==> src/rtl/udm_bus_arb_pkg.sv <==
// Shared types and constants for the two-master round-robin bus arbiter.
package udm_bus_arb_pkg;

  typedef enum logic [1:0] {
    ARB_IDLE = 2'd0,
    ARB_CMD  = 2'd1,
    ARB_RESP = 2'd2
  } arb_state_t;

  localparam logic [31:0] ARB_TIMEOUT_RDATA = 32'hDEADBEEF;

  localparam logic ARB_M0 = 1'b0;
  localparam logic ARB_M1 = 1'b1;

endpackage

==> src/rtl/udm_bus_arb_rr_arb2.sv <==
// Combinational two-way round-robin pick; one-hot grant, the master that was
// not granted last wins a conflict.
module rr_arb2
  import udm_bus_arb_pkg::*;
(
  input  logic [1:0] req_i,
  input  logic       last_grant_i,
  output logic [1:0] gnt_o
);

  always_comb begin
    gnt_o = 2'b00;
    unique case (req_i)
      2'b01:   gnt_o = 2'b01;
      2'b10:   gnt_o = 2'b10;
      2'b11:   gnt_o = (last_grant_i == ARB_M1) ? 2'b01 : 2'b10;
      default: gnt_o = 2'b00;
    endcase
  end

endmodule

==> src/rtl/udm_bus_arb.sv <==
// Two-master, one-slave round-robin bus arbiter with grant lock per transaction.
// Optional slave watchdog enabled by defining UDM_BUS_ARB_TIMEOUT_EN.
module udm_bus_arb
  import udm_bus_arb_pkg::*;
#(
  parameter int unsigned TIMEOUT_CYCLES = 256
) (
  input  logic        clk_i,
  input  logic        rstn_i,
  input  logic        m0_req_i,
  input  logic        m0_we_i,
  input  logic [31:0] m0_addr_bi,
  input  logic [3:0]  m0_be_bi,
  input  logic [31:0] m0_wdata_bi,
  output logic        m0_ack_o,
  output logic        m0_resp_o,
  output logic [31:0] m0_rdata_bo,
  input  logic        m1_req_i,
  input  logic        m1_we_i,
  input  logic [31:0] m1_addr_bi,
  input  logic [3:0]  m1_be_bi,
  input  logic [31:0] m1_wdata_bi,
  output logic        m1_ack_o,
  output logic        m1_resp_o,
  output logic [31:0] m1_rdata_bo,
  output logic        s_req_o,
  output logic        s_we_o,
  output logic [31:0] s_addr_bo,
  output logic [3:0]  s_be_bo,
  output logic [31:0] s_wdata_bo,
  input  logic        s_ack_i,
  input  logic        s_resp_i,
  input  logic [31:0] s_rdata_bi,
  output logic [1:0]  grant_bo,
  output logic        timeout_o
);

  arb_state_t  state_q, state_d;
  logic [1:0]  grant_q, grant_d;
  logic        last_q, last_d;
  logic [1:0]  pick;
  logic        owner, sel_we, bus_on;
  logic [31:0] sel_addr, sel_wdata;
  logic [3:0]  sel_be;
  logic        ack, resp, fire, to_hit;
  logic [31:0] rdata;

  rr_arb2 u_rr (
    .req_i        ({m1_req_i, m0_req_i}),
    .last_grant_i (last_q),
    .gnt_o        (pick)
  );

  assign owner     = grant_q[1] ? ARB_M1 : ARB_M0;
  assign sel_we    = (owner == ARB_M1) ? m1_we_i     : m0_we_i;
  assign sel_addr  = (owner == ARB_M1) ? m1_addr_bi  : m0_addr_bi;
  assign sel_be    = (owner == ARB_M1) ? m1_be_bi    : m0_be_bi;
  assign sel_wdata = (owner == ARB_M1) ? m1_wdata_bi : m0_wdata_bi;

  // Slave command is only driven while the owner's command is in flight.
  assign bus_on     = (state_q == ARB_CMD) && rstn_i;
  assign s_req_o    = bus_on;
  assign s_we_o     = bus_on && sel_we;
  assign s_addr_bo  = bus_on ? sel_addr  : '0;
  assign s_be_bo    = bus_on ? sel_be    : '0;
  assign s_wdata_bo = bus_on ? sel_wdata : '0;

  always_comb begin
    state_d = state_q;
    grant_d = grant_q;
    last_d  = last_q;
    ack     = 1'b0;
    resp    = 1'b0;
    fire    = 1'b0;
    rdata   = '0;
    unique case (state_q)
      ARB_IDLE: begin
        if (pick != 2'b00) begin
          grant_d = pick;
          last_d  = pick[1] ? ARB_M1 : ARB_M0;
          state_d = ARB_CMD;
        end
      end
      ARB_CMD: begin
        if (s_ack_i) begin
          ack     = 1'b1;
          state_d = ARB_IDLE;
          if (!sel_we) begin
            if (s_resp_i) begin
              resp  = 1'b1;
              rdata = s_rdata_bi;
            end else begin
              state_d = ARB_RESP;
            end
          end
        end else if (to_hit) begin
          fire    = 1'b1;
          ack     = 1'b1;
          resp    = !sel_we;
          rdata   = sel_we ? '0 : ARB_TIMEOUT_RDATA;
          state_d = ARB_IDLE;
        end
      end
      ARB_RESP: begin
        if (s_resp_i) begin
          resp    = 1'b1;
          rdata   = s_rdata_bi;
          state_d = ARB_IDLE;
        end else if (to_hit) begin
          fire    = 1'b1;
          resp    = 1'b1;
          rdata   = ARB_TIMEOUT_RDATA;
          state_d = ARB_IDLE;
        end
      end
      default: state_d = ARB_IDLE;
    endcase
    if (state_q != ARB_IDLE && state_d == ARB_IDLE) grant_d = 2'b00;
  end

  always_ff @(posedge clk_i) begin
    if (!rstn_i) begin
      state_q <= ARB_IDLE;
      grant_q <= 2'b00;
      last_q  <= ARB_M1;
    end else begin
      state_q <= state_d;
      grant_q <= grant_d;
      last_q  <= last_d;
    end
  end

  // Reset low abandons the transaction in the same cycle: nothing is forwarded.
  assign m0_ack_o    = ack  && rstn_i && (owner == ARB_M0);
  assign m1_ack_o    = ack  && rstn_i && (owner == ARB_M1);
  assign m0_resp_o   = resp && rstn_i && (owner == ARB_M0);
  assign m1_resp_o   = resp && rstn_i && (owner == ARB_M1);
  assign m0_rdata_bo = m0_resp_o ? rdata : '0;
  assign m1_rdata_bo = m1_resp_o ? rdata : '0;
  assign grant_bo    = grant_q;

`ifdef UDM_BUS_ARB_TIMEOUT_EN
  localparam int unsigned CNT_W = (TIMEOUT_CYCLES > 2) ? $clog2(TIMEOUT_CYCLES) : 1;

  logic [CNT_W-1:0] cnt_q, cnt_d;

  // Restarts on every entry into CMD or RESP.
  always_comb begin
    cnt_d = '0;
    if (state_q != ARB_IDLE && state_d == state_q) cnt_d = cnt_q + CNT_W'(1);
  end

  always_ff @(posedge clk_i) begin
    if (!rstn_i) cnt_q <= '0;
    else         cnt_q <= cnt_d;
  end

  assign to_hit    = (state_q != ARB_IDLE) && (cnt_q == CNT_W'(TIMEOUT_CYCLES - 1));
  assign timeout_o = fire && rstn_i;
`else
  assign to_hit    = 1'b0;
  assign timeout_o = fire && (TIMEOUT_CYCLES != 0) && 1'b0;
`endif

endmodule

==> config.mk <==
export PLATFORM = ihp-sg13g2
export DESIGN_NAME = udm_bus_arb
export DESIGN_NICKNAME = d
export VERILOG_FILES = /design/src/rtl/udm_bus_arb_pkg.sv /design/src/rtl/udm_bus_arb_rr_arb2.sv /design/src/rtl/udm_bus_arb.sv
export SDC_FILE = /design/constraint.sdc
export NUM_CORES = 1
export LEC_CHECK = 0
export ABC_AREA = 1
export BUFFER_PORTS_ARGS = -buffer_cell sg13g2_buf_2
export CAP_MARGIN = 20
export CELL_PAD_IN_SITES_DETAIL_PLACEMENT = 1
export CELL_PAD_IN_SITES_GLOBAL_PLACEMENT = 1
export CORE_ASPECT_RATIO = 0.5
export CORE_UTILIZATION = 21
export CTS_CLUSTER_SIZE = 4
export DETAILED_ROUTE_END_ITERATION = 10
export PLACE_DENSITY = 0.86
export SETUP_SLACK_MARGIN = 0.02
export SYNTH_ARGS = -nofsm -noshare
export SYNTH_HDL_FRONTEND = slang
export SYNTH_SLANG_ARGS = --single-unit
==> constraint.sdc <==
create_clock -name clk_i -period 2.7 [get_ports clk_i]
set_clock_uncertainty 0.15 [all_clocks]
set_input_delay 0.135 -clock clk_i [delete_from_list [all_inputs] [get_ports clk_i]]
set_output_delay 0.135 -clock clk_i [all_outputs]
set_load 0.005 [all_outputs]
==> results of run 1 <==
logic make-up after synthesis:
group           count (synthesis)  share of synthesized area
buf+inv                        79                     0.1883
compound gates                 74                     0.1962
flops                           5                    0.07120
other cells                     2                   0.004219
simple gates                  225                     0.5401
worst max-delay path: cells and delay by family (launching register included):
family          cells  cell delay, ns
flops               1            0.24
buf+inv             7            1.04
compound gates      1            0.08
simple gates        1            0.10
cell type report:
type	instances	area, um2
multi-input cells	299	2533
repair buffers	356	3155
flip-flops and latches	5	244.9
clock buffers	3	70.76
tie cells	6	43.55
inverters	47	272.2
clock inverters	1	5.443
fillers	1384	9366
path summary, 6_finish.rpt:
kind / slack (ns) / to / startpoint
max: 0.83 / s_wdata_bo[21] / grant_bo[1]$_SDFFE_PP0P_
min: 0.04 / last_q$_SDFFE_PN1P_ / rstn_i
max reg2reg: 1.61 / grant_bo[1]$_SDFFE_PP0P_ / grant_bo[1]$_SDFFE_PP0P_
min reg2reg: 0.17 / last_q$_SDFFE_PN1P_ / last_q$_SDFFE_PN1P_
cell usage after synthesis:
master and instances:
nand2_1 144, a21oi_1 72, nor2_2 52, inv_1 44
nor2_1 16, buf_1 15, buf_2 8, buf_8 7
dfrbpq_1 5, nand2_2 4, nand3_1 4, buf_4 2
inv_2 2, nor3_1 2, a21o_1 1, inv_8 1
nand4_1 1, nor2b_1 1, nor2b_2 1, o21ai_1 1
tiehi 1, tielo 1
power groups by stage:
| stage | clock network (mW) | logic [mW] | registers [mW] |
|---|---|---|---|
| 6_report | 0.111 | 0.263 | 0.110 |
| 5_1_grt | 0.117 | 0.290 | 0.110 |
| 4_1_cts | 0.111 | 0.265 | 0.110 |
| 3_5_place_dp | 0 | 0.263 | 0.110 |
| 3_3_place_gp | 0 | 0.254 | 0.110 |
| 2_1_floorplan | 0 | 0.109 | 0.109 |
routing by layer:
layer	GRT usage	vias up
Metal1	-	1827
Metal2	0.2853	1613
Metal3	0.09908	78
Metal4	0.002344	0
Metal5	0	-
per-stage QoR:
step	setup WS, ns	std cells	power, mW	hold slack, ns	cell area [um2]
after global placement	1.060	713	0.3641	0.1589	6249
after detailed placement	0.9577	713	0.3737	0.1634	6249
final	0.8322	717	0.4838	0.03734	6325
after floorplan	1.646	389	0.2180	0.06970	3469
after CTS	0.8146	717	0.4851	0.04152	6325
after global routing	0.6807	717	0.5176	0.04167	6325
sequential cells by signal (all words and copies together), names as in the netlist:
name	flops
grant_bo	2
state_q	2
last_q	1
==> results.toml, run 1 <==
[route]
metal4_length_um = 626
vias_per_cell = 4.907
route.metal3.wl_um = 5997
drt_iter0_drc = 247
drtPass1Iterations = 4
ant_nets = 0
wirelength_um = 20070
wl_metal2_um = 13450
route.vias.total = 3518
drc = 0
wire_per_inst_um = 27.99
maxUsedRoutingLayer = "Metal4"

[grt]
antenna_found_initial = 0
first_global_vias = 3530
grt_overflow = 0
grt_pass1_wl_um = 27710
track_usage = 0.09018
grt_max_degree = 9

[floorplanning]
tap_cells = 0
die_h_um = 125.5
dieArea_um2 = 27110
start_util = 0.2192
core_area_um2 = 15690
die_x_um = 216.0
fp-row-count = 23
io_pins = 317

[timing]
hold_viol = 0
fanout_violations = 0
finalSetupViolCount = 0
worst_slew_pin_slew_ns = 0.3211
fin_crit_sh = 0.6918
rsz0062_at_grt = "no"
timing.fmax_mhz = 535.4
setup_tns_ns = 0
slew_headroom = 0.8719
post-route-min-period_ns = 1.868
finalMaxSlewViolations = 0

[worst_setup_path]
cpMaxStageDelayCell = "dfrbpq_1"
cp_slowest_stage_delay_ns = 0.24
end_kind = "primary output"
path_cells = "inv_8 > buf_1 > buf_1 > buf_1 > buf_1 > buf_1 > nand2_1 > a21oi_1 > buf_2"
cp_max_fo = 8
cp_common_cell = "buf_1"
start_kind = "flop"
reg2reg_depth = 6
worstPathRequired_ns = 2.41
path_class = "flop to primary output"
arrival_ns = 1.58

[synthesis]
synth_top_area_share = 0.3038
syn-instance-count = 385
ys_types = 22
ys_warn_count = 1
ys_seq_area_frac = 0.07120
syn_avg_cell_area_um2 = 8.935
synth_top_area_cell = "nand2_1"
synth.cell_area_um2 = 3440
synth.area.top_cells = "nand2_1 30%, a21oi_1 19%, nor2_2 16%"
yosys_register_bits = 5

[clock_tree]
h-tree-depth = 1
postCtsHoldBufs = 0
cts-root-buf = "buf_8"
ctsResizeCount = 0
clkSlewWorstSetupHoldPaths_ns = 0.02
cts_buffers = 3
post-cts-setup-buffers = 0
cts.sinks = 5
tritoncts = "done"
cts_buffer_depth = 2
clock_latency_ns = 0.12

[pwr]
p_sw_frac = 0.3423
power_frac_clock = 0.229
p_leak_nw = 537.3
seq_power_share = 0.227
power.internal_uw = 317.7
p_sw_uw = 165.6
p_comb_frac = 0.544
ir_worst_vdd_mv = 2.140
p_per_area_nw_per_um2 = 76.48

[layout]
fin_util = 0.4031
syn_to_final_growth_pct = 83.86
layout-drive-gt1-share = 0.5272
finalNetCount = 894
antennaDiodeCount = 0
final_common_cell = "buf_2"
final_cell_mix = "315 x buf_2, 144 x nand2_1, 72 x a21oi_1"

[worst_hold_path]
worstHoldPathCells = 2
hold_class = "input pin to flop"

[flow_run]
drv_cap = 0

[placed_design]
globalplace.congestion = 0.5922
portBuffers = 315
hpwl_um = 18360

[outcome]
status = "finished clean"
Note: power is estimated with default switching activity, not from simulation.
==> run 2, diff against run 1 <==
Settings changed: CORE_UTILIZATION 21 to 17, PLACE_DENSITY 0.86 to 0.74.
Clock period 2.7 ns to 1.69 ns, I/O delays scaled along.
==> results.toml, run 2 (synthesis gave the netlist of run 1 again) <==
[timing]
holdWs_ns = 0.04529
finalMaxSlewViolations = 0
setup_slack_ns = 0.1758
setup_tns_ns = 0
hold_viol = 0
timing.fmax_mhz = 660.4
worst_slew_pin_slew_ns = 0.2372
rsz0062_at_grt = "no"
fanout_violations = 0
post-route-min-period_ns = 1.514
slew_headroom = 0.9054
fin_crit_sh = 0.8960
finalSetupViolCount = 0

[layout]
layout-drive-gt1-share = 0.5260
final_common_cell = "buf_2"
seq_area_um2 = 244.9
syn_to_final_growth_pct = 87.82
fillers = 1701
final_cell_mix = "317 x buf_2, 144 x nand2_1, 72 x a21oi_1"
antennaDiodeCount = 0
finalNetCount = 907
multiInputGateArea_um2 = 2533

[grt]
first_global_vias = 3555
antenna_found_initial = 0
track_usage = 0.07516
grt_overflow = 0
grt_pass1_wl_um = 27400
grt_max_degree = 9

[worst_setup_path]
end_kind = "primary output"
start_kind = "input pin"
worstPathRequired_ns = 1.46
arrival_ns = 1.28
cp_max_fo = 8
path_class = "input pin to primary output"

[floorplanning]
core_area_um2 = 19720
tap_cells = 0
fp-row-count = 26
dieArea_um2 = 32020
io_pins = 317
start_util = 0.1745
die_h_um = 135.6
die_x_um = 236.2

[clock_tree]
clock_latency_ns = 0.12
ctsResizeCount = 0
h-tree-depth = 1
tritoncts = "done"
cts_buffer_depth = 2
clkSlewWorstSetupHoldPaths_ns = 0.02
cts-root-buf = "buf_8"
cts_buffers = 3
cts.sinks = 5

[route]
wire_per_inst_um = 27.00
route.vias.total = 3446
vias_per_cell = 4.721
drtPass1Iterations = 4
drc = 0
wirelength_um = 19710
drt_iter0_drc = 186
ant_nets = 0

[placed_design]
dp_worst_setup_slack_ns = 0.2301
hpwl_um = 18060
globalplace.congestion = 0.5788
portBuffers = 315

[pwr]
ir_worst_vdd_mv = 1.875
power_uw = 775.8
p_leak_nw = 778.8
p_per_area_nw_per_um2 = 120.1

[outcome]
status = "finished clean"

[flow_run]
drv_cap = 0

[worst_hold_path]
hold_class = "input pin to flop"
## run 2: cell types whose count changed in the layout (fill, tap and decap cells not counted), sizes merged
cell         before  now
buf             359  371
dlygate4sd3       0    1
## run 2: area by class of cell
type | count | share of cell area
inverters | 47 | 0.04212
clock inverters | 1 | 0.0008425
clock buffers | 3 | 0.01095
flip-flops and latches | 5 | 0.03791
multi-input cells | 299 | 0.3920
repair buffers | 369 | 0.5094
tie cells | 6 | 0.006740
## run 2: per-stage QoR
stage                     utilization  std cells  cell area [um2]
final                          0.3277        730             6461
after global routing           0.3277        730             6461
after CTS                      0.3266        728             6439
after detailed placement       0.3219        723             6347
after global placement         0.3215        722             6340
after floorplan                     -        389             3469
## run 2: final timing paths
path                            startpoint                  endpoint  slack [ns]  depth (start not counted)
hold reg to reg        last_q$_SDFFE_PN1P_       last_q$_SDFFE_PN1P_        0.18                          2
setup reg to reg  grant_bo[1]$_SDFFE_PP0P_  grant_bo[0]$_SDFFE_PP0P_        0.76                          6
hold / removal                    s_resp_i     state_q[1]$_SDFF_PN0_        0.05                          4
setup / recovery                    rstn_i             s_addr_bo[20]        0.18                          9
## run 2: metal layers
metal / wire, um / share of wire / global-route usage / vias to the layer above
Metal2: 13710 / 0.70 / 0.2342 / 1558
Metal5: 0 / 0 / 0 / -
Metal4: 256 / 0.013 / 0.001413 / 0
Metal1: - / - / - / 1852
Metal3: 5743 / 0.29 / 0.08412 / 36
## run 2: critical path, cell delays in order
cell           delay (ns)
dlygate4sd3_1        0.36
buf_2                0.09
inv_1                0.07
nor2_1               0.11
inv_2                0.04
buf_1                0.14
buf_1                0.17
a21oi_1              0.11
buf_2                0.10
## run 2: timing repair
action	in CTS	in global routing
setup buffers	0	2
hold endpoints to repair	1	0
hold buffers	1	0
endpoints found under the setup margin	0	8
## run 2: where the power goes
group	switching, mW	internal, mW
combinational	0.216	0.209
sequential	0.00465	0.170
clock	0.0432	0.132
==> run 3, diff against run 2 <==
Settings changed: CORE_ASPECT_RATIO 0.5 to 1.2.
==> results.toml, run 3 (synthesis gave the netlist of run 1 again) <==
[worst_setup_path]
end_kind = "primary output"
worst-path-buf-inv = 4
rr_endpoint = "grant_bo[1]$_SDFFE_PP0P_"
path_class = "flop to primary output"
r2r_start = "grant_bo[1]$_SDFFE_PP0P_"
cp_common_cell = "buf_1"
arrival_ns = 1.29
start_kind = "flop"
cp_slowest_stage_delay_ns = 0.28
cpMaxStageDelayCell = "dfrbpq_1"
worstPathRequired_ns = 1.46
path_cells = "buf_1 > buf_1 > buf_1 > nand2_1 > a21oi_1 > buf_2"
cp_max_fo = 8
reg2reg_depth = 6
regToRegSetupSlack_ns = 0.67
critPathTopFamily = "buffers and inverters"

[placed_design]
globalplace.congestion = 0.6237
portBuffers = 315
hpwl_um = 18060
dp_worst_setup_slack_ns = 0.2794
dp.cells = 723
place_area_um2 = 6323

[route]
drtPass1Iterations = 4
wire_per_inst_um = 27.05
vias_per_cell = 4.654
ant_nets = 0
route.vias.total = 3388
wirelength_um = 19690
drc = 0
drt_iter0_drc = 135

[floorplanning]
core_area_um2 = 19600
die_h_um = 190.8
io_pins = 317
fp-row-count = 40
tap_cells = 0
dieArea_um2 = 31460
start_util = 0.1756
die_x_um = 164.9

[clock_tree]
clkSlewWorstSetupHoldPaths_ns = 0.02
cts_buffer_depth = 2
cts.sinks = 5
tritoncts = "done"
cts-root-buf = "buf_8"
clock_latency_ns = 0.12
h-tree-depth = 1
post-cts-setup-buffers = 0
cts_buffers = 3

[grt]
antenna_found_initial = 0
grt_pass1_wl_um = 28090
track_usage = 0.07968
grt_max_degree = 9
grt_overflow = 0
first_global_vias = 3649

[worst_hold_path]
hold_class = "input pin to flop"
worstHoldPathCells = 4
hold_end = "state_q[1]$_SDFF_PN0_"
holdCritStartpoint = "s_resp_i"

[timing]
setup_tns_ns = 0
finalMaxSlewViolations = 0
slew_headroom = 0.9104
finalSetupViolCount = 0
timing.fmax_mhz = 657.0
setup_slack_ns = 0.1680
worst_slew_pin_slew_ns = 0.2246
fanout_violations = 0
rsz0062_at_grt = "no"
hold_viol = 0
post-route-min-period_ns = 1.522
fin_crit_sh = 0.9006

[pwr]
p_per_area_nw_per_um2 = 120.9
ir_worst_vdd_mv = 2.419
p_leak_nw = 777.6

[layout]
final_cell_mix = "320 x buf_2, 144 x nand2_1, 72 x a21oi_1"
layout-drive-gt1-share = 0.5261
fin_util = 0.3278
final_common_cell = "buf_2"
finalNetCount = 905
syn_to_final_growth_pct = 86.71
finalInstanceArea_um2 = 6423
final_cells = 728
antennaDiodeCount = 0

[flow_run]
drv_cap = 0

[outcome]
status = "finished clean"
run 3: cell types whose count changed in the layout (fill, tap and decap cells not counted), sizes merged:
| cell | previous run | this run |
|---|---|---|
| buf | 371 | 369 |
run 3: where the power goes:
group          switching [mW]  internal, mW
Sequential            0.00532         0.170
Clock                  0.0451         0.132
Combinational           0.212         0.211
run 3: how the worst max path moves through the flow:
stage                     cells past startpoint  slack, ns         endpoint                      from
after global placement                        6       0.34    s_wdata_bo[0]  grant_bo[1]$_SDFFE_PP0P_
after global routing                          6       0.04    s_wdata_bo[0]  grant_bo[1]$_SDFFE_PP0P_
after detailed placement                      6       0.28    s_wdata_bo[0]  grant_bo[1]$_SDFFE_PP0P_
final                                         6       0.17    s_wdata_bo[0]  grant_bo[1]$_SDFFE_PP0P_
after CTS                                     9        0.1     s_addr_bo[1]                    rstn_i
after floorplan                               9       0.69  m0_rdata_bo[10]  grant_bo[1]$_SDFFE_PP0P_
run 3: stage by stage:
step	hold slack, ns	total power, mW
3_3_place_gp	0.1090	0.5942
4_1_cts	0.07436	0.7811
6_report	0.07572	0.7764
5_1_grt	0.09106	0.8370
2_1_floorplan	0.01920	0.3483
3_5_place_dp	0.1073	0.6004
run 3: routing by layer:
metal	up-vias	global-route usage	wire [um]
Metal2	1517	0.2074	11230
Metal3	22	0.1196	8338
Metal5	-	0	0
Metal4	0	0	123
Metal1	1849	-	-
run 3: cell type report:
cell class | instances | area (um2)
Inverter | 47 | 272.2
Clock buffer | 3 | 70.76
Timing Repair Buffer | 367 | 3253
Clock inverter | 1 | 5.443
Sequential cell | 5 | 244.9
Fill cell | 1695 | 13170
Multi-Input combinational cell | 299 | 2533
Tie cell | 6 | 43.55
run 3: worst min-delay path, stage by stage:
cell and delay, ns:
buf_2 0.06, nor2_1 0.04, nand2_1 0.08, inv_1 0.05
run 3: repair_timing:
item / CTS / global route
setup endpoints to repair: 0 / 24
hold buffers: 1 / 0
gates resized for setup: 0 / 4
endpoints found under the hold margin: 1 / 0
